**src/rtl/video_timing_pkg.sv**
```systemverilog
// Shared constants and types for the video timing generator: default 640x480@60
// geometry, pattern encodings and the colour-bar palette.
package video_timing_pkg;

    localparam int DEF_H_ACTIVE = 640;
    localparam int DEF_H_FRONT  = 16;
    localparam int DEF_H_SYNC   = 96;
    localparam int DEF_H_BACK   = 48;
    localparam int DEF_V_ACTIVE = 480;
    localparam int DEF_V_FRONT  = 10;
    localparam int DEF_V_SYNC   = 2;
    localparam int DEF_V_BACK   = 33;

    localparam int X_W    = 11;
    localparam int Y_W    = 10;
    localparam int PIX_W  = 24;
    localparam int N_BARS = 8;

    typedef enum logic [1:0] {
        PAT_BARS  = 2'd0,
        PAT_RAMP  = 2'd1,
        PAT_CHECK = 2'd2,
        PAT_SOLID = 2'd3
    } pattern_e;

    localparam logic [PIX_W-1:0] BAR_WHITE   = 24'hFFFFFF;
    localparam logic [PIX_W-1:0] BAR_YELLOW  = 24'hFFFF00;
    localparam logic [PIX_W-1:0] BAR_CYAN    = 24'h00FFFF;
    localparam logic [PIX_W-1:0] BAR_GREEN   = 24'h00FF00;
    localparam logic [PIX_W-1:0] BAR_MAGENTA = 24'hFF00FF;
    localparam logic [PIX_W-1:0] BAR_RED     = 24'hFF0000;
    localparam logic [PIX_W-1:0] BAR_BLUE    = 24'h0000FF;
    localparam logic [PIX_W-1:0] BAR_BLACK   = 24'h000000;

    // Index N_BARS and above covers remainder pixels past the last full bar.
    function automatic logic [PIX_W-1:0] bar_color(input logic [3:0] idx);
        case (idx)
            4'd0:    return BAR_WHITE;
            4'd1:    return BAR_YELLOW;
            4'd2:    return BAR_CYAN;
            4'd3:    return BAR_GREEN;
            4'd4:    return BAR_MAGENTA;
            4'd5:    return BAR_RED;
            4'd6:    return BAR_BLUE;
            default: return BAR_BLACK;
        endcase
    endfunction

endpackage

```
**src/rtl/video_timing_gen_if.sv**
```systemverilog
// 24-bit parallel video source interface: run controls in, raster timing and pixels out.
interface video_timing_gen_if;
    import video_timing_pkg::*;

    logic             enable;
    logic [1:0]       pattern_sel;
    logic [PIX_W-1:0] solid_color;
    logic             vsync_out;
    logic             hsync_out;
    logic             de_out;
    logic [PIX_W-1:0] pixel_out;
    logic             frame_start;
    logic [X_W-1:0]   active_x;
    logic [Y_W-1:0]   active_y;

    modport master (
        input  enable, pattern_sel, solid_color,
        output vsync_out, hsync_out, de_out, pixel_out, frame_start, active_x, active_y
    );

    modport slave (
        output enable, pattern_sel, solid_color,
        input  vsync_out, hsync_out, de_out, pixel_out, frame_start, active_x, active_y
    );

endinterface

```
**src/rtl/video_timing_gen_pattern.sv**
```systemverilog
// Test-pattern source: combinational pattern mux plus a bar-width counter that
// tracks the colour-bar index without a divider.
module video_pattern_gen
    import video_timing_pkg::*;
#(
    parameter int H_ACTIVE = DEF_H_ACTIVE
) (
    input  logic             clock,
    input  logic             reset_n,
    input  logic [X_W-1:0]   i_x,
    input  logic [Y_W-1:0]   i_y,
    input  logic             i_de,
    input  pattern_e         i_pattern,
    input  logic [PIX_W-1:0] i_solid_color,
    output logic [PIX_W-1:0] o_pixel
);

    localparam int BAR_W   = (H_ACTIVE / N_BARS > 0) ? H_ACTIVE / N_BARS : 1;
    localparam int BAR_CW  = (BAR_W > 1) ? $clog2(BAR_W) : 1;
    localparam logic [BAR_CW-1:0] BAR_PX_LAST = BAR_CW'(BAR_W - 1);
    localparam logic [3:0]        BAR_IDX_END = 4'(N_BARS);

    logic [BAR_CW-1:0] r_bar_px;
    logic [3:0]        r_bar_idx;
    logic              w_unused;

    // The counter is cleared during blanking so it holds (0,0) on the first active pixel.
    // NOTE: sequential state uses non-blocking assignments so every flop samples
    // pre-edge values regardless of statement order.
    always_ff @(posedge clock or negedge reset_n) begin
        if (!reset_n) begin
            r_bar_px  <= '0;
            r_bar_idx <= '0;
        end else if (!i_de) begin
            r_bar_px  <= '0;
            r_bar_idx <= '0;
        end else if (r_bar_px == BAR_PX_LAST) begin
            r_bar_px <= '0;
            if (r_bar_idx != BAR_IDX_END) begin
                r_bar_idx <= r_bar_idx + 4'd1;
            end
        end else begin
            r_bar_px <= r_bar_px + BAR_CW'(1);
        end
    end

    // NOTE: o_pixel gets a default before any branch so no path leaves it
    // unassigned, which would otherwise infer a latch.
    always_comb begin
        o_pixel = '0;
        if (i_de) begin
            unique case (i_pattern)
                PAT_BARS:  o_pixel = bar_color(r_bar_idx);
                PAT_RAMP:  o_pixel = {3{i_x[7:0]}};
                PAT_CHECK: o_pixel = (i_x[5] ^ i_y[5]) ? BAR_BLACK : BAR_WHITE;
                PAT_SOLID: o_pixel = i_solid_color;
            endcase
        end
    end

    assign w_unused = ^{i_x[X_W-1:8], i_y[Y_W-1:6], i_y[4:0]};

endmodule

```
**src/rtl/video_timing_gen.sv**
```systemverilog
// Raster timing generator: h/v counters, sync/de decode, per-frame pattern latch and
// the registered output stage feeding the 24-bit video interface.
module video_timing_gen
    import video_timing_pkg::*;
#(
    parameter int H_ACTIVE = DEF_H_ACTIVE,
    parameter int H_FRONT  = DEF_H_FRONT,
    parameter int H_SYNC   = DEF_H_SYNC,
    parameter int H_BACK   = DEF_H_BACK,
    parameter int V_ACTIVE = DEF_V_ACTIVE,
    parameter int V_FRONT  = DEF_V_FRONT,
    parameter int V_SYNC   = DEF_V_SYNC,
    parameter int V_BACK   = DEF_V_BACK
) (
    input  logic               clock,
    input  logic               reset_n,
    video_timing_gen_if.master vif
);

    localparam int H_TOTAL = H_SYNC + H_BACK + H_ACTIVE + H_FRONT;
    localparam int V_TOTAL = V_SYNC + V_BACK + V_ACTIVE + V_FRONT;
    localparam int H_CW    = $clog2(H_TOTAL + 1);
    localparam int V_CW    = $clog2(V_TOTAL + 1);

    localparam logic [H_CW-1:0] H_LAST     = H_CW'(H_TOTAL - 1);
    localparam logic [H_CW-1:0] H_SYNC_END = H_CW'(H_SYNC);
    localparam logic [H_CW-1:0] H_DE_BEG   = H_CW'(H_SYNC + H_BACK);
    localparam logic [H_CW-1:0] H_DE_END   = H_CW'(H_SYNC + H_BACK + H_ACTIVE);
    localparam logic [V_CW-1:0] V_LAST     = V_CW'(V_TOTAL - 1);
    localparam logic [V_CW-1:0] V_SYNC_END = V_CW'(V_SYNC);
    localparam logic [V_CW-1:0] V_DE_BEG   = V_CW'(V_SYNC + V_BACK);
    localparam logic [V_CW-1:0] V_DE_END   = V_CW'(V_SYNC + V_BACK + V_ACTIVE);

    logic [H_CW-1:0]  r_h_cnt;
    logic [V_CW-1:0]  r_v_cnt;
    pattern_e         r_pattern;
    logic [PIX_W-1:0] r_solid;

    logic             r_vsync;
    logic             r_hsync;
    logic             r_de;
    logic [PIX_W-1:0] r_pixel;
    logic             r_frame_start;
    logic [X_W-1:0]   r_active_x;
    logic [Y_W-1:0]   r_active_y;

    logic             w_h_last;
    logic             w_v_last;
    logic             w_hsync_act;
    logic             w_vsync_act;
    logic             w_de;
    logic             w_frame_first;
    logic [X_W-1:0]   w_x;
    logic [Y_W-1:0]   w_y;
    logic [PIX_W-1:0] w_pixel;

    assign w_h_last      = (r_h_cnt == H_LAST);
    assign w_v_last      = (r_v_cnt == V_LAST);
    assign w_hsync_act   = (r_h_cnt < H_SYNC_END);
    assign w_vsync_act   = (r_v_cnt < V_SYNC_END);
    assign w_de          = (r_h_cnt >= H_DE_BEG) && (r_h_cnt < H_DE_END) &&
                           (r_v_cnt >= V_DE_BEG) && (r_v_cnt < V_DE_END);
    assign w_frame_first = (r_h_cnt == '0) && (r_v_cnt == '0);
    assign w_x           = X_W'(r_h_cnt) - X_W'(H_SYNC + H_BACK);
    assign w_y           = Y_W'(r_v_cnt) - Y_W'(V_SYNC + V_BACK);

    // Dropping enable parks the raster at (0,0) so the next run opens a fresh frame.
    always_ff @(posedge clock or negedge reset_n) begin
        if (!reset_n) begin
            r_h_cnt <= '0;
            r_v_cnt <= '0;
        end else if (!vif.enable) begin
            r_h_cnt <= '0;
            r_v_cnt <= '0;
        end else begin
            r_h_cnt <= w_h_last ? '0 : r_h_cnt + H_CW'(1);
            if (w_h_last) begin
                r_v_cnt <= w_v_last ? '0 : r_v_cnt + V_CW'(1);
            end
        end
    end

    always_ff @(posedge clock or negedge reset_n) begin
        if (!reset_n) begin
            r_pattern <= PAT_BARS;
            r_solid   <= '0;
        end else if (vif.enable && w_frame_first) begin
            r_pattern <= pattern_e'(vif.pattern_sel);
            r_solid   <= vif.solid_color;
        end
    end

    video_pattern_gen #(
        .H_ACTIVE (H_ACTIVE)
    ) u_pattern (
        .clock         (clock),
        .reset_n       (reset_n),
        .i_x           (w_x),
        .i_y           (w_y),
        .i_de          (w_de & vif.enable),
        .i_pattern     (r_pattern),
        .i_solid_color (r_solid),
        .o_pixel       (w_pixel)
    );

    // Output stage decodes the pre-edge count, giving one clock of latency on every output.
    always_ff @(posedge clock or negedge reset_n) begin
        if (!reset_n) begin
            r_vsync       <= 1'b1;
            r_hsync       <= 1'b1;
            r_de          <= 1'b0;
            r_pixel       <= '0;
            r_frame_start <= 1'b0;
            r_active_x    <= '0;
            r_active_y    <= '0;
        end else if (!vif.enable) begin
            r_vsync       <= 1'b1;
            r_hsync       <= 1'b1;
            r_de          <= 1'b0;
            r_pixel       <= '0;
            r_frame_start <= 1'b0;
            r_active_x    <= '0;
            r_active_y    <= '0;
        end else begin
            r_vsync       <= ~w_vsync_act;
            r_hsync       <= ~w_hsync_act;
            r_de          <= w_de;
            r_pixel       <= w_pixel;
            r_frame_start <= w_frame_first;
            r_active_x    <= w_de ? w_x : '0;
            r_active_y    <= w_de ? w_y : '0;
        end
    end

    assign vif.vsync_out   = r_vsync;
    assign vif.hsync_out   = r_hsync;
    assign vif.de_out      = r_de;
    assign vif.pixel_out   = r_pixel;
    assign vif.frame_start = r_frame_start;
    assign vif.active_x    = r_active_x;
    assign vif.active_y    = r_active_y;

endmodule

```
**src/flat_wrapper.sv**
```systemverilog
// flat-port wrapper written by rule: the top's interface ports become plain ports
module video_timing_gen_flat import video_timing_pkg::*;
#(
    parameter int H_ACTIVE = DEF_H_ACTIVE,
    parameter int H_FRONT  = DEF_H_FRONT,
    parameter int H_SYNC   = DEF_H_SYNC,
    parameter int H_BACK   = DEF_H_BACK,
    parameter int V_ACTIVE = DEF_V_ACTIVE,
    parameter int V_FRONT  = DEF_V_FRONT,
    parameter int V_SYNC   = DEF_V_SYNC,
    parameter int V_BACK   = DEF_V_BACK
)
  (clock, reset_n, vif_enable, vif_pattern_sel, vif_solid_color, vif_vsync_out, vif_hsync_out, vif_de_out, vif_pixel_out, vif_frame_start, vif_active_x, vif_active_y);
  video_timing_gen_if vif_i ();
  input  logic clock;
  input  logic reset_n;
  input wire logic [$bits(vif_i.enable)-1:0] vif_enable;
  input wire logic [$bits(vif_i.pattern_sel)-1:0] vif_pattern_sel;
  input wire logic [$bits(vif_i.solid_color)-1:0] vif_solid_color;
  output wire logic [$bits(vif_i.vsync_out)-1:0] vif_vsync_out;
  output wire logic [$bits(vif_i.hsync_out)-1:0] vif_hsync_out;
  output wire logic [$bits(vif_i.de_out)-1:0] vif_de_out;
  output wire logic [$bits(vif_i.pixel_out)-1:0] vif_pixel_out;
  output wire logic [$bits(vif_i.frame_start)-1:0] vif_frame_start;
  output wire logic [$bits(vif_i.active_x)-1:0] vif_active_x;
  output wire logic [$bits(vif_i.active_y)-1:0] vif_active_y;
  assign vif_i.enable = vif_enable;
  assign vif_i.pattern_sel = vif_pattern_sel;
  assign vif_i.solid_color = vif_solid_color;
  assign vif_vsync_out = vif_i.vsync_out;
  assign vif_hsync_out = vif_i.hsync_out;
  assign vif_de_out = vif_i.de_out;
  assign vif_pixel_out = vif_i.pixel_out;
  assign vif_frame_start = vif_i.frame_start;
  assign vif_active_x = vif_i.active_x;
  assign vif_active_y = vif_i.active_y;
  video_timing_gen #(.H_ACTIVE(H_ACTIVE), .H_FRONT(H_FRONT), .H_SYNC(H_SYNC), .H_BACK(H_BACK), .V_ACTIVE(V_ACTIVE), .V_FRONT(V_FRONT), .V_SYNC(V_SYNC), .V_BACK(V_BACK)) u_core (.clock(clock), .reset_n(reset_n), .vif(vif_i));
endmodule
```
**config.mk**
```make
export PLATFORM = ihp-sg13g2
export DESIGN_NAME = video_timing_gen_flat
export DESIGN_NICKNAME = d
export VERILOG_FILES = /design/src/rtl/video_timing_pkg.sv /design/src/rtl/video_timing_gen_if.sv /design/src/rtl/video_timing_gen_pattern.sv /design/src/rtl/video_timing_gen.sv /design/src/flat_wrapper.sv
export SDC_FILE = /design/constraint.sdc
export NUM_CORES = 1
export LEC_CHECK = 0
export BUFFER_PORTS_ARGS = -buffer_cell sg13g2_buf_2
export CAP_MARGIN = 5
export CORE_MARGIN = 18
export CORE_UTILIZATION = 35
export DETAILED_ROUTE_END_ITERATION = 10
export GPL_ROUTABILITY_DRIVEN = 0
export PLACE_DENSITY_LB_ADDON = 0.15
export SKIP_CTS_REPAIR_TIMING = 1
export SKIP_LAST_GASP = 1
export SLEW_MARGIN = 20
export SYNTH_ARGS = -nofsm -noshare
export SYNTH_HDL_FRONTEND = slang
export SYNTH_SLANG_ARGS = --single-unit
```
**constraint.sdc**
```tcl
create_clock -name clock -period 1.54 [get_ports clock]
set_input_delay 0.308 -clock clock [delete_from_list [all_inputs] [get_ports clock]]
set_output_delay 0.308 -clock clock [all_outputs]
set_load 0.1 [all_outputs]
```
### After elaboration in Yosys (flattened, before gate mapping)

Index checks and enable logic that the tools add are counted.

* register bits: 106
* input bits: 29
* output and inout port bits: 49
* logic and storage cells: 78

* add/subtract/negate cells: 6
* order comparisons: 6
* eq/ne operators: 16
* muxes and demuxes: 23
* bitwise gates (word level): 4
* reduce and logical (&&, ||, !) cells: 10

Operator list (number)
* 24-bit one-hot mux with 7 select lines: 1
* 24-bit one-hot mux with 4 select lines: 1
* 24-bit 2-to-1 mux: 3
* 10-bit 2-to-1 mux: 7
* 11-bit 2-to-1 mux: 2
* 10-bit by 1-bit adder with 10-bit output (second input constant): 2
* 10-bit == test (second input constant): 2
* 10-bit logical NOT: 2
* 10-bit less-than comparator (second input constant): 2
* 7-bit 2-to-1 mux: 2
* 4-bit by 3-bit == test with 1-bit output (second input constant): 3
* 4-bit 2-to-1 mux: 3
* 10-bit by 8-bit subtractor with 11-bit output (second input constant): 1
* 10-bit by 6-bit greater-or-equal comparator with 1-bit output (second input constant): 1
* 10-bit by 8-bit greater-or-equal comparator with 1-bit output (second input constant): 1
* 10-bit by 2-bit less-than comparator with 1-bit output (second input constant): 1
* 10-bit by 7-bit less-than comparator with 1-bit output (second input constant): 1
* 10-bit by 6-bit subtractor with 10-bit output (second input constant): 1
* 4-bit by 2-bit == test with 1-bit output (second input constant): 2
* 7-bit by 1-bit adder with 7-bit output (second input constant): 1
* 7-bit == test (second input constant): 1
* 2-bit by 1-bit inequality test with 1-bit output (second input constant): 3
* 1-bit logical AND: 5
* 4-bit by 1-bit adder with 4-bit output (second input constant): 1
* other kinds (11): 16

### Depth between registers and ports, before layout

Gate-level depths: netlist of run 1.

* word-level depth: 7
* depth in mapped cells: 8
* gate-level depth less buffers: 5

### Modules after synthesis

A second synthesis of run 1 with hierarchy kept.

* cells, all modules: 441
* area, all modules: 8850.6 um^2

Modules (own cells, without submodules)
* video_timing_gen: times used 1, cells each 315, area an instance 7110.6 um^2, seq. area each 4556.0 um^2
* video_pattern_gen: times used 1, cells each 126, area an instance 1740.0 um^2, seq. area each 538.9 um^2

### Least setup slack after synthesis of run 1

OpenSTA, ideal clock, no wires.

* kind: reg-to-reg
* start point: reg u_core.r_v_cnt[1]
* end point: reg u_core.r_pixel[0] (netlist: u_core.vif.pixel_out[0])
* library setup time: 134 ps
* arrival time: 1173 ps
* data required time: 1406 ps
* path slack: 233 ps
* cell stages (with the launch flop): 7
* path buffers: 1
* period minus slack after synthesis: 1307 ps
* cells stage by stage: dfrbpq_1 buf_8 a21o_1 nor3_1 mux2_1 nor4_1 nor3_1

* word-level cells in the longest chain between the ends: 6
* elaborated cells on any way between the ends: 11
* those cells by class: add/sub: 1; order compare: 2; mux: 4; bitwise: 2; reduce/logical: 2

Ends and longest elaborated chain
* start: declaration: line video_timing_gen.sv:35 `logic [V_CW-1:0] r_v_cnt;`
* start signal: assignment: line video_timing_gen.sv:78 `r_v_cnt <= w_v_last ? '0 : r_v_cnt + V_CW'(1);`
* 10-bit by 6-bit subtractor with 10-bit output / 10-bit by 6-bit greater-or-equal comparator with 1-bit output (equally long branches): line video_timing_gen.sv:65, video_timing_gen.sv:62
* 1-bit XOR / 1-bit logical AND (equally long branches): line video_timing_gen_pattern.sv:55, video_timing_gen.sv:61
* 24-bit 2-to-1 mux / 1-bit logical AND (equally long branches): line video_timing_gen_pattern.sv:55, video_timing_gen.sv:62
* 24-bit one-hot mux with 4 select lines / 1-bit AND (equally long branches): line video_timing_gen_pattern.sv:52, video_timing_gen.sv:100
* 24-bit 2-to-1 mux *: line video_timing_gen_pattern.sv:51 `if (i_de) begin`
* 24-bit 2-to-1 mux *: line video_timing_gen.sv:116 `end else if (!vif.enable) begin`
* end signal: assignment: line video_timing_gen.sv:128 `r_pixel <= w_pixel;`
* end: declaration: line video_timing_gen.sv:42 `logic [PIX_W-1:0] r_pixel;`

Mark *: on every way between the ends. The rest lies on a longest branch, timed or not.
A chain may end at the register's enable or synchronous reset.

### Final worst setup path of run 1

* start point: reg u_core.r_v_cnt[8]
* end point: reg u_core.r_solid[3]

* word-level cells in the longest chain between the ends: 3

Ends and longest elaborated chain
* 10-bit logical NOT: line video_timing_gen.sv:63 `assign w_frame_first = (r_h_cnt == '0) && (r_v_cnt == '0);`
* 1-bit logical AND: line video_timing_gen.sv:63
* 1-bit logical AND: line video_timing_gen.sv:87 `end else if (vif.enable && w_frame_first) begin`
* end signal: assignment: line video_timing_gen.sv:89 `r_solid <= vif.solid_color;`
* end: declaration: line video_timing_gen.sv:37 `logic [PIX_W-1:0] r_solid;`

Every way passes these cells.

==> results of run 1 <==
## cell families after synthesis
| group | Yosys count | synth area share (%) |
|---|---|---|
| AO/OA/AOI/OAI | 72 | 7.82 |
| AND/OR/NAND/NOR | 162 | 16.7 |
| XOR/XNOR | 28 | 4.71 |
| buffers and inverters | 42 | 5.61 |
| other | 1 | 0.0841 |
| multiplexers | 28 | 6.03 |
| flip-flops | 104 | 59.0 |
## cells in the final DEF, fill, tap and decap left out, drive strengths merged, types with 3 or more instances in the layout
master and n:
xor2 14, or3 3, xnor2 14, nand2 18, a21oi 50, nand4 7, nor2 54, mux2 28
buf 159, or2 4, dfrbpq 104, o21ai 16, and2 7, nor4 14, nor2b 8, inv 22
nand3 10, nor3 25, nand2b 4, a21o 4
## how the worst max path moves through the flow
stage                      start                            to  slack (ns)
3_3_place_gp   u_core.r_v_cnt[2]      u_core.vif.pixel_out[11]        0.09
5_1_grt        u_core.r_h_cnt[6]  u_core.u_pattern.r_bar_px[6]        0.03
6_report       u_core.r_v_cnt[8]             u_core.r_solid[3]        0.16
4_1_cts        u_core.r_v_cnt[1]       u_core.vif.pixel_out[9]        0.08
3_5_place_dp   u_core.r_v_cnt[1]       u_core.vif.pixel_out[9]        0.07
2_1_floorplan  u_core.r_v_cnt[1]       u_core.vif.pixel_out[0]        0.23
## power breakdown
group | total [W] | internal, W | switching, W
Combinational | 0.000675 | 0.000304 | 0.000370
Clock | 0.00234 | 0.00157 | 0.000774
Sequential | 0.00402 | 0.00393 | 0.0000881
Total | 0.00704 | 0.00580 | 0.00123
## worst max-delay path: cells and delay by family (launching register included)
family,cells,cell delay [ns]
buf+inv,2,0.24
simple gates,4,0.60
flops,1,0.22
mux,1,0.20
## area by class of cell
cell class / instances / area, µm²
clock inverters: 8 / 43.5
inverters: 14 / 76.2
clock buffers: 17 / 749
flip-flops and latches: 104 / 5090
repair buffers: 142 / 1230
tie cells: 2 / 14.5
multi-input cells: 290 / 3060
fillers: 1490 / 14000
## sequential cells by signal (all words and copies together) (netlist names), 4 cells and up
register and cells:
u_core.r_v_cnt 10, u_core.u_pattern.r_bar_px 7, u_core.vif.pixel_out 24, u_core.r_h_cnt 10
u_core.vif.active_x 10, u_core.vif.active_y 9, u_core.u_pattern.r_bar_idx 4, u_core.r_solid 24
## layer usage
layer / vias up / wire [µm]
Metal4: 0 / 14
Metal1: 1860 / -
Metal2: 1516 / 9130
Metal5: - / 0
Metal3: 6 / 6740
## metrics by stage
| step | cells | util (%) |
|---|---|---|
| 6_report | 577 | 42.3 |
| 5_1_grt | 577 | 42.3 |
| 4_1_cts | 577 | 42.3 |
| 3_5_place_dp | 552 | 39.0 |
| 3_3_place_gp | 552 | 39.0 |
| 2_1_floorplan | 438 | - |
==> reports/metrics.yaml, run 1 <==
outcome:
  status: "finished, violations left"
  violations: "max-fanout violations"
setup_path:
  reg2reg_slack_ns: 0.16
  worstSetupPathType: "reg2reg"
  cp.arrival_ns: 1.56
  worstReg2RegStart: "u_core.r_v_cnt[8]"
  critPathCaptureType: "register"
  worst_path_largest_cell_delay_ns: 0.22
  crit_required_ns: 1.72
  crit_slowest_cell: "dfrbpq_1"
  worstPathCellList: "or4_1, nor3_2, and2_1, and4_1, buf_8, buf_2, mux2_2"
  cp_max_fo: 8
  rr_worst_depth: 7
  cp-start-kind: "register"
  rr_endpoint: "u_core.r_solid[3]"
placed_design:
  detailedPlace.worstSlack_ns: 0.0691
  placed_cell_area_um2: 9470
  port_buffers: 75
  dp_hpwl_um: 12500
floorplan:
  die_w_um: 193
  start_util_pct: 35.6
  ios: 78
  die_area_um2: 37300
  chipHeight_um: 193
  coreArea_um2: 24300
  nWellTaps: 0
  std_cell_rows: 41
yosys:
  synth_area_leaders: "dfrbpq_1 (59%), a21oi_1 (5.3%), nor2_1 (4.5%), mux2_1 (4.4%), nor3_1 (2.5%)"
  yosys_most_used_dff: "dfrbpq_1"
  synth_area_um2: 8630
  ys_seq_elements: 104
  netlist.area_leader.share_pct: 59.0
  ys_warn_count: 1
  synthDistinctLibCells: 35
  ys_top_cells_by_count: "dfrbpq_1 (104), nor2_1 (53), a21oi_1 (50)"
  syn_inst: 437
  synth.most_common_cell: "dfrbpq_1"
  synth.avg_cell_area_um2: 19.8
  synth_seq_area_share_pct: 59.0
  yosysTopAreaCell: "dfrbpq_1"
layout:
  final_area_um2: 10300
  syn_to_final_growth_pct: 18.9
  drive_above_1_share_pct: 20.1
  diodes: 0
  fin_nets: 600
clocking:
  path_clk_slew_ns: 0.03
  clock-sinks: 104
  root_buffer: "buf_8"
  cts_buffers: 17
  insertion_delay_ns: 0.30
  cts_tree: "done"
  h-tree-depth: 4
  cts_max_path_buffers: 2
pwr:
  power.total_w: 0.00704
  ir_drop_mv: 10.0
  powerDensity_nw_per_um2: 685
  p_leak_nw: 929
hold_path:
  hold_path_class: "in2reg"
  hold_path_end: "u_core.r_solid[6]"
  worstHoldPathCells: 2
  min_from: "vif_solid_color[6]"
job:
  maxCapViolations: 0
timing:
  fmaxAchievable_ghz: 0.724
  setup_viol: 0
  fin_setup_tns_ns: 0
  finalCriticalPeriod_ns: 1.38
  hold_viol_final: 0
  layout_worst_path_cycle_share_pct: 89.7
  maxSlewViolCount: 0
  setup_ws_ns: 0.159
  timing.hold.ws_ns: 0.199
  rsz0062_at_grt: "false"
  finClkSkew_ns: 0.00728
  fanout_violations: 1
  tightest_slew_ns: 0.398
  relSlewSlack_pct: 84.1
grt:
  use_metal2_pct: 15.5
  grt_pass1_vias: 3682
  track_usage_pct: 5.90
  grtUsagemetal4_pct: 0
  grt_max_degree: 17
  overflow: 0
  busiest_layer: "Metal2"
  grt_use_metal3_pct: 8.86
  antenna_found_initial: 0
  grt_pass1_wl_um: 25000
drt:
  dr.pass1.iters: 4
  wl_per_cell_um: 27.5
  via_count: 3382
  vias_per_cell: 5.86
  ant_nets: 0
  first_iter_violations: 139
  drc: 0
  routed_wl_um: 15900
Power figures use the tool's default switching activity.
==> run 2: changes to the inputs <==
- CORE_MARGIN: 18 -> unset
==> run 2 against run 1 <==
The flow still finishes with violations (max-fanout violations). Critical endpoint is now u_core.r_solid[23]. Via count increased by 2.2%. Total power about the same. Flip-flop and latch count unchanged. Die area decreased by 1.0%. Worst hold slack about the same. Setup slack got worse by 0.041 ns. Highest routed layer unchanged. Sequential share of layout area decreased by 0.061 points.
==> reports/metrics.yaml, run 2 (same netlist as run 1, synthesis figures left out) <==
setup_path:
  cp_max_fo: 6  # -2
  worstSetupPathType: "reg2reg"
  cp.arrival_ns: 1.60  # +0.04 ns
  worstReg2RegStart: "u_core.r_v_cnt[5]"
  crit_required_ns: 1.72  # about the same
  worstPathCellList: "or4_1, nor3_2, and2_1, and4_1, buf_4, mux2_2"
  rr_endpoint: "u_core.r_solid[23]"
  critPathCaptureType: "register"
  crit_slowest_cell: "and4_1"
  reg2reg_slack_ns: 0.12  # -0.04 ns
  worst_path_largest_cell_delay_ns: 0.29  # +0.07 ns
  cp-start-kind: "register"
  rr_worst_depth: 6  # -1
timing:
  fanout_violations: 1  # unchanged
  fmaxAchievable_ghz: 0.703  # -2.9%
  hold_viol_final: 0  # unchanged
  finalCriticalPeriod_ns: 1.42  # +0.0410 ns
  relSlewSlack_pct: 85.1  # +1.0 points
  layout_worst_path_cycle_share_pct: 92.4  # +2.7 points
  setup_viol: 0  # unchanged
  fin_setup_tns_ns: 0  # unchanged
  tightest_slew_ns: 0.372  # -0.0258 ns
  maxSlewViolCount: 0  # unchanged
  rsz0062_at_grt: "false"
  finClkSkew_ns: 0.00756  # +0.000288 ns
layout:
  regArea_um2: 5090  # unchanged
  final_cells: 578  # +0.17%
  multiInputGateArea_um2: 3060  # unchanged
  fin_nets: 601  # +0.17%
  syn_to_final_growth_pct: 19.0
  final_common_cell: "dfrbpq_1"
  diodes: 0  # unchanged
  drive_above_1_share_pct: 20.2  # +0.14 points
  nFillCells: 1461  # -1.9%
  final_cell_mix: "dfrbpq_1 (104), buf_2 (84), buf_1 (54), nor2_1 (53), a21oi_1 (50)"
  final_area_um2: 10300  # +0.12%
floorplan:
  coreArea_um2: 24300  # unchanged
  nWellTaps: 0  # unchanged
  start_util_pct: 35.6  # unchanged
  chipHeight_um: 192  # -0.52%
  die_area_um2: 36900  # -1.0%
  std_cell_rows: 41  # unchanged
  ios: 78  # unchanged
  die_w_um: 192  # -0.52%
clocking:
  path_clk_slew_ns: 0.03  # about the same
  cts_buffers: 17  # unchanged
  root_buffer: "buf_8"
  cts_max_path_buffers: 2  # unchanged
  h-tree-depth: 4  # unchanged
  insertion_delay_ns: 0.30  # about the same
  cts_tree: "done"
  clock-sinks: 104  # unchanged
outcome:
  status: "finished, violations left"
  violations: "max-fanout violations"
placed_design:
  placed_cell_area_um2: 9480  # +0.13%
  port_buffers: 75  # unchanged
  dp_cells: 553  # +0.18%
  dp_hpwl_um: 12500  # -0.46%
drt:
  vias_per_cell: 5.98  # +2.1%
  wl_metal2_um: 8990  # -1.6%
  highest_layer: "Metal4"
  first_iter_violations: 195  # +40%
  wl_per_cell_um: 27.5  # about the same
  drc: 0  # unchanged
  via_count: 3458  # +2.2%
  routed_wl_um: 15900  # +0.16%
  ant_nets: 0  # unchanged
  dr_wl_metal4_um: 129  # +820%
  dr.pass1.iters: 4  # unchanged
  wl_metal3_um: 6790  # +0.79%
grt:
  grt_max_degree: 17  # unchanged
  antenna_found_initial: 0  # unchanged
  track_usage_pct: 5.95  # +0.047 points
  grt_pass1_vias: 3695  # +0.35%
  overflow: 0  # unchanged
  grt_pass1_wl_um: 24900  # -0.58%
pwr:
  p_switching_w: 0.00123  # +0.13%
  powerDensity_nw_per_um2: 684  # -0.19%
  p_seq_share_pct: 57.2  # about the same
  p_leak_nw: 934  # +0.56%
  p_clk_share_pct: 33.4  # about the same
  ir_drop_mv: 4.07  # -59%
  power_frac_comb_pct: 9.3  # -0.3 points
  cellInternalPower_w: 0.00580  # -0.10%
  power.total_w: 0.00703  # about the same
  switching_share_pct: 17.5  # +0.034 points
hold_path:
  hold_path_end: "u_core.r_solid[12]"
  min_from: "vif_solid_color[12]"
  worstHoldPathCells: 2  # unchanged
  hold_path_class: "in2reg"
job:
  maxCapViolations: 0  # unchanged
-- run 2: worst max path at each step --
stage	from	to	slack, ns
after floorplan	u_core.r_v_cnt[1]	u_core.vif.pixel_out[0]	0.23
after detailed placement	vif_enable	u_core.r_solid[23]	0.03
after global routing	u_core.r_h_cnt[5]	u_core.vif.pixel_out[6]	0.01
after CTS	u_core.r_v_cnt[0]	u_core.vif.pixel_out[18]	0.09
after global placement	vif_enable	u_core.r_solid[23]	0.06
final	u_core.r_v_cnt[5]	u_core.r_solid[23]	0.12
-- run 2: layout make-up --
class | instances | share of cell area (%)
Sequential cell | 104 | 49.6
Inverter | 14 | 0.741
Clock buffer | 17 | 7.29
Clock inverter | 8 | 0.424
Multi-Input combinational cell | 290 | 29.7
Timing Repair Buffer | 143 | 12.1
Tie cell | 2 | 0.141
-- run 2: metrics by stage --
step           worst slack [ns]  hold slack, ns  utilization [%]
2_1_floorplan             0.233           0.274                -
3_3_place_gp             0.0567           0.294             39.1
3_5_place_dp             0.0286           0.295             39.1
4_1_cts                  0.0865           0.175             42.4
5_1_grt                  0.0137           0.161             42.4
6_report                  0.117           0.199             42.4
-- run 2: metal layers --
layer   GRT usage, %  vias up
Metal1             -     1859
Metal2          15.2     1557
Metal3          9.22       42
Metal4             0        0
Metal5             0        -
-- run 2: power groups by stage --
| stage | combinational [W] | sequential [W] | clock [W] |
|---|---|---|---|
| 2_1_floorplan | 0.000472 | 0.00402 | 0 |
| 5_1_grt | 0.000731 | 0.00405 | 0.00249 |
| 6_report | 0.000656 | 0.00402 | 0.00235 |
| 3_3_place_gp | 0.000644 | 0.00406 | 0 |
| 3_5_place_dp | 0.000656 | 0.00406 | 0 |
| 4_1_cts | 0.000662 | 0.00403 | 0.00241 |
-- run 2: worst max-delay path: cells and delay by family (launching register included) --
family	cells	cell delay [ns]
AND/OR/NAND/NOR	4	0.77
buffers and inverters	1	0.19
flip-flops	1	0.17
multiplexers	1	0.18
==> run 3: changes to the inputs <==
- GPL_TIMING_DRIVEN: unset -> 0
- SYNTH_HIERARCHICAL: unset -> 1
==> run 3 against run 2 <==
The flow finishes with violations (max-fanout violations, negative setup slack). Wire length up 11%. Worst hold slack got worse by 0.036 ns. Largest cell class unchanged. Register-to-register slack lost 0.12 ns. Cell count is 2.8% higher. Highest routed layer unchanged. Combinational power decreased by 6.3%. Utilization up 3.9 points.
==> reports/metrics.yaml, run 3 <==
clocking:
  clock-sinks: 104  # unchanged
  h-tree-depth: 4  # unchanged
  root_buffer: "buf_8"
  insertion_delay_ns: 0.30  # about the same
  path_clk_slew_ns: 0.03  # about the same
  cts_buffers: 17  # unchanged
  cts_max_path_buffers: 2  # unchanged
  cts_tree: "done"
outcome:
  violations: "max-fanout violations, negative setup slack"
  status: "finished, violations left"
setup_path:
  endpoint: "u_core/vif.pixel_out[10]"
  critPathCaptureType: "register"
  worstSetupPathType: "reg2reg"
  cp_max_fo: 8  # +2
  worstReg2RegStart: "u_core/r_v_cnt[6]"
  cp-start-kind: "register"
  crit_required_ns: 1.71  # about the same
  rr_endpoint: "u_core/vif.pixel_out[10]"
  worstSetupStartpoint: "u_core/r_v_cnt[6]"
  rr_worst_depth: 13  # +7
  reg2reg_slack_ns: -0.006  # -0.12 ns
  cp.arrival_ns: 1.72  # +0.12 ns
timing:
  finClkSkew_ns: 0.00737  # -0.000195 ns
  setup_ws_ns: -0.00643  # -0.124 ns
  setup_viol: 1  # +1
  finalCriticalPeriod_ns: 1.55  # +0.124 ns
  fanout_violations: 1  # unchanged
  fmaxAchievable_ghz: 0.647  # -8.0%
  timing.hold.ws_ns: 0.163  # -0.0356 ns
  hold_viol_final: 0  # unchanged
  tightest_slew_ns: 0.452  # +0.0800 ns
  rsz0062_at_grt: "true"
  fin_setup_tns_ns: -0.00643  # -0.00643 ns
  relSlewSlack_pct: 82.0  # -3.2 points
  maxSlewViolCount: 0  # unchanged
  layout_worst_path_cycle_share_pct: 100  # +8.0 points
floorplan:
  ios: 78  # unchanged
  std_cell_rows: 41  # unchanged
  chipHeight_um: 194  # +0.77%
  nWellTaps: 0  # unchanged
  start_util_pct: 35.9  # +0.34 points
  die_w_um: 194  # +0.77%
  coreArea_um2: 24500  # +0.92%
  die_area_um2: 37500  # +1.5%
layout:
  diodes: 0  # unchanged
  fin_nets: 617  # +2.7%
  final_cell_mix: "dfrbpq_1 (101), buf_2 (77), buf_1 (53), and2_1 (51), a21oi_1 (37)"
  final_cells: 594  # +2.8%
  final_util_pct: 46.3  # +3.9 points
  final_common_cell: "dfrbpq_1"
  drive_above_1_share_pct: 30.3  # +10 points
  syn_to_final_growth_pct: 28.9
pwr:
  p_leak_nw: 906  # -3.0%
  p_switching_w: 0.00119  # -3.5%
  cellInternalPower_w: 0.00573  # -1.1%
  p_clk_share_pct: 34.2  # +0.8 points
  powerDensity_nw_per_um2: 611  # -11%
  switching_share_pct: 17.2  # -0.36 points
  ir_drop_mv: 7.48  # +84%
  p_seq_share_pct: 57.0  # -0.2 points
  power.total_w: 0.00693  # -1.5%
  power_frac_comb_pct: 8.9  # -0.4 points
hold_path:
  worstHoldPathCells: 2  # unchanged
  hold_path_class: "in2reg"
  min_from: "vif_enable"
grt:
  track_usage_pct: 6.28  # +0.33 points
  grt_pass1_wl_um: 26000  # +4.6%
  grt_max_degree: 17  # unchanged
  overflow: 0  # unchanged
  antenna_found_initial: 0  # unchanged
  grt_pass1_vias: 3728  # +0.89%
drt:
  first_iter_violations: 106  # -46%
  dr.pass1.iters: 4  # unchanged
  routed_wl_um: 17600  # +11%
  drc: 0  # unchanged
  wl_per_cell_um: 29.7  # +7.8%
  ant_nets: 0  # unchanged
  via_count: 3520  # +1.8%
  vias_per_cell: 5.93  # -0.95%
placed_design:
  port_buffers: 74  # -1.3%
  dp_cells: 548  # -0.90%
  dp_hpwl_um: 12900  # +3.3%
yosys:
  synth.avg_cell_area_um2: 20.2  # +2.1%
  ys_warn_count: 5  # +4
  syn_inst: 436  # -0.23%
  synth_area_um2: 8800  # +1.9%
job:
  maxCapViolations: 0  # unchanged
[run 3: layout make-up]
class                           instances  area (µm²)
Fill cell                            1420       13100
Sequential cell                       104        5100
Multi-Input combinational cell        293        3390
Timing Repair Buffer                  134        1450
Clock buffer                           17         749
Buffer                                 26         499
Inverter                               10        90.7
Clock inverter                          8        43.5
Tie cell                                2        14.5
[run 3: worst max-delay path, cell delays in order (launching register included)]
cell      delay, ns
dfrbpq_1       0.18
buf_8          0.08
nor4_2         0.21
and2_1         0.13
a22oi_1        0.08
nand2b_2       0.17
inv_4          0.05
buf_8          0.08
buf_16         0.07
inv_16         0.03
buf_16         0.07
buf_16         0.08
a21oi_2        0.05
and2_1         0.11
[run 3: metal layers]
metal	wire length (µm)	up-vias	global-route usage (%)
Metal1	-	1873	-
Metal2	9370	1611	15.3
Metal3	7980	36	10.3
Metal4	287	0	0
Metal5	0	-	0
[run 3: stage by stage]
step,cell area (µm²),worst slack [ns]
floorplan,8810,0.0516
global placement,9480,-0.417
detailed placement,9750,-0.826
CTS,10500,-0.804
global route,11300,-0.0901
finish,11300,-0.00643
[run 3: how the worst min path moves through the flow]
stage | endpoint | slack (ns)
floorplan | u_core/u_pattern/r_bar_px[0] | 0.28
global placement | u_core/u_pattern/r_bar_px[0] | 0.30
detailed placement | u_core/u_pattern/r_bar_px[0] | 0.30
CTS | u_core/vif.pixel_out[23] | 0.14
global route | u_core/vif.pixel_out[23] | 0.13
finish | u_core/vif.pixel_out[23] | 0.16
[run 3: power groups by stage]
stage / clock, W / combinational (W) / sequential [W]
after CTS: 0.00241 / 0.000547 / 0.00394
after global routing: 0.00250 / 0.000670 / 0.00396
final: 0.00237 / 0.000615 / 0.00395
after detailed placement: 0 / 0.000544 / 0.00398
after floorplan: 0 / 0.000368 / 0.00396
after global placement: 0 / 0.000512 / 0.00398
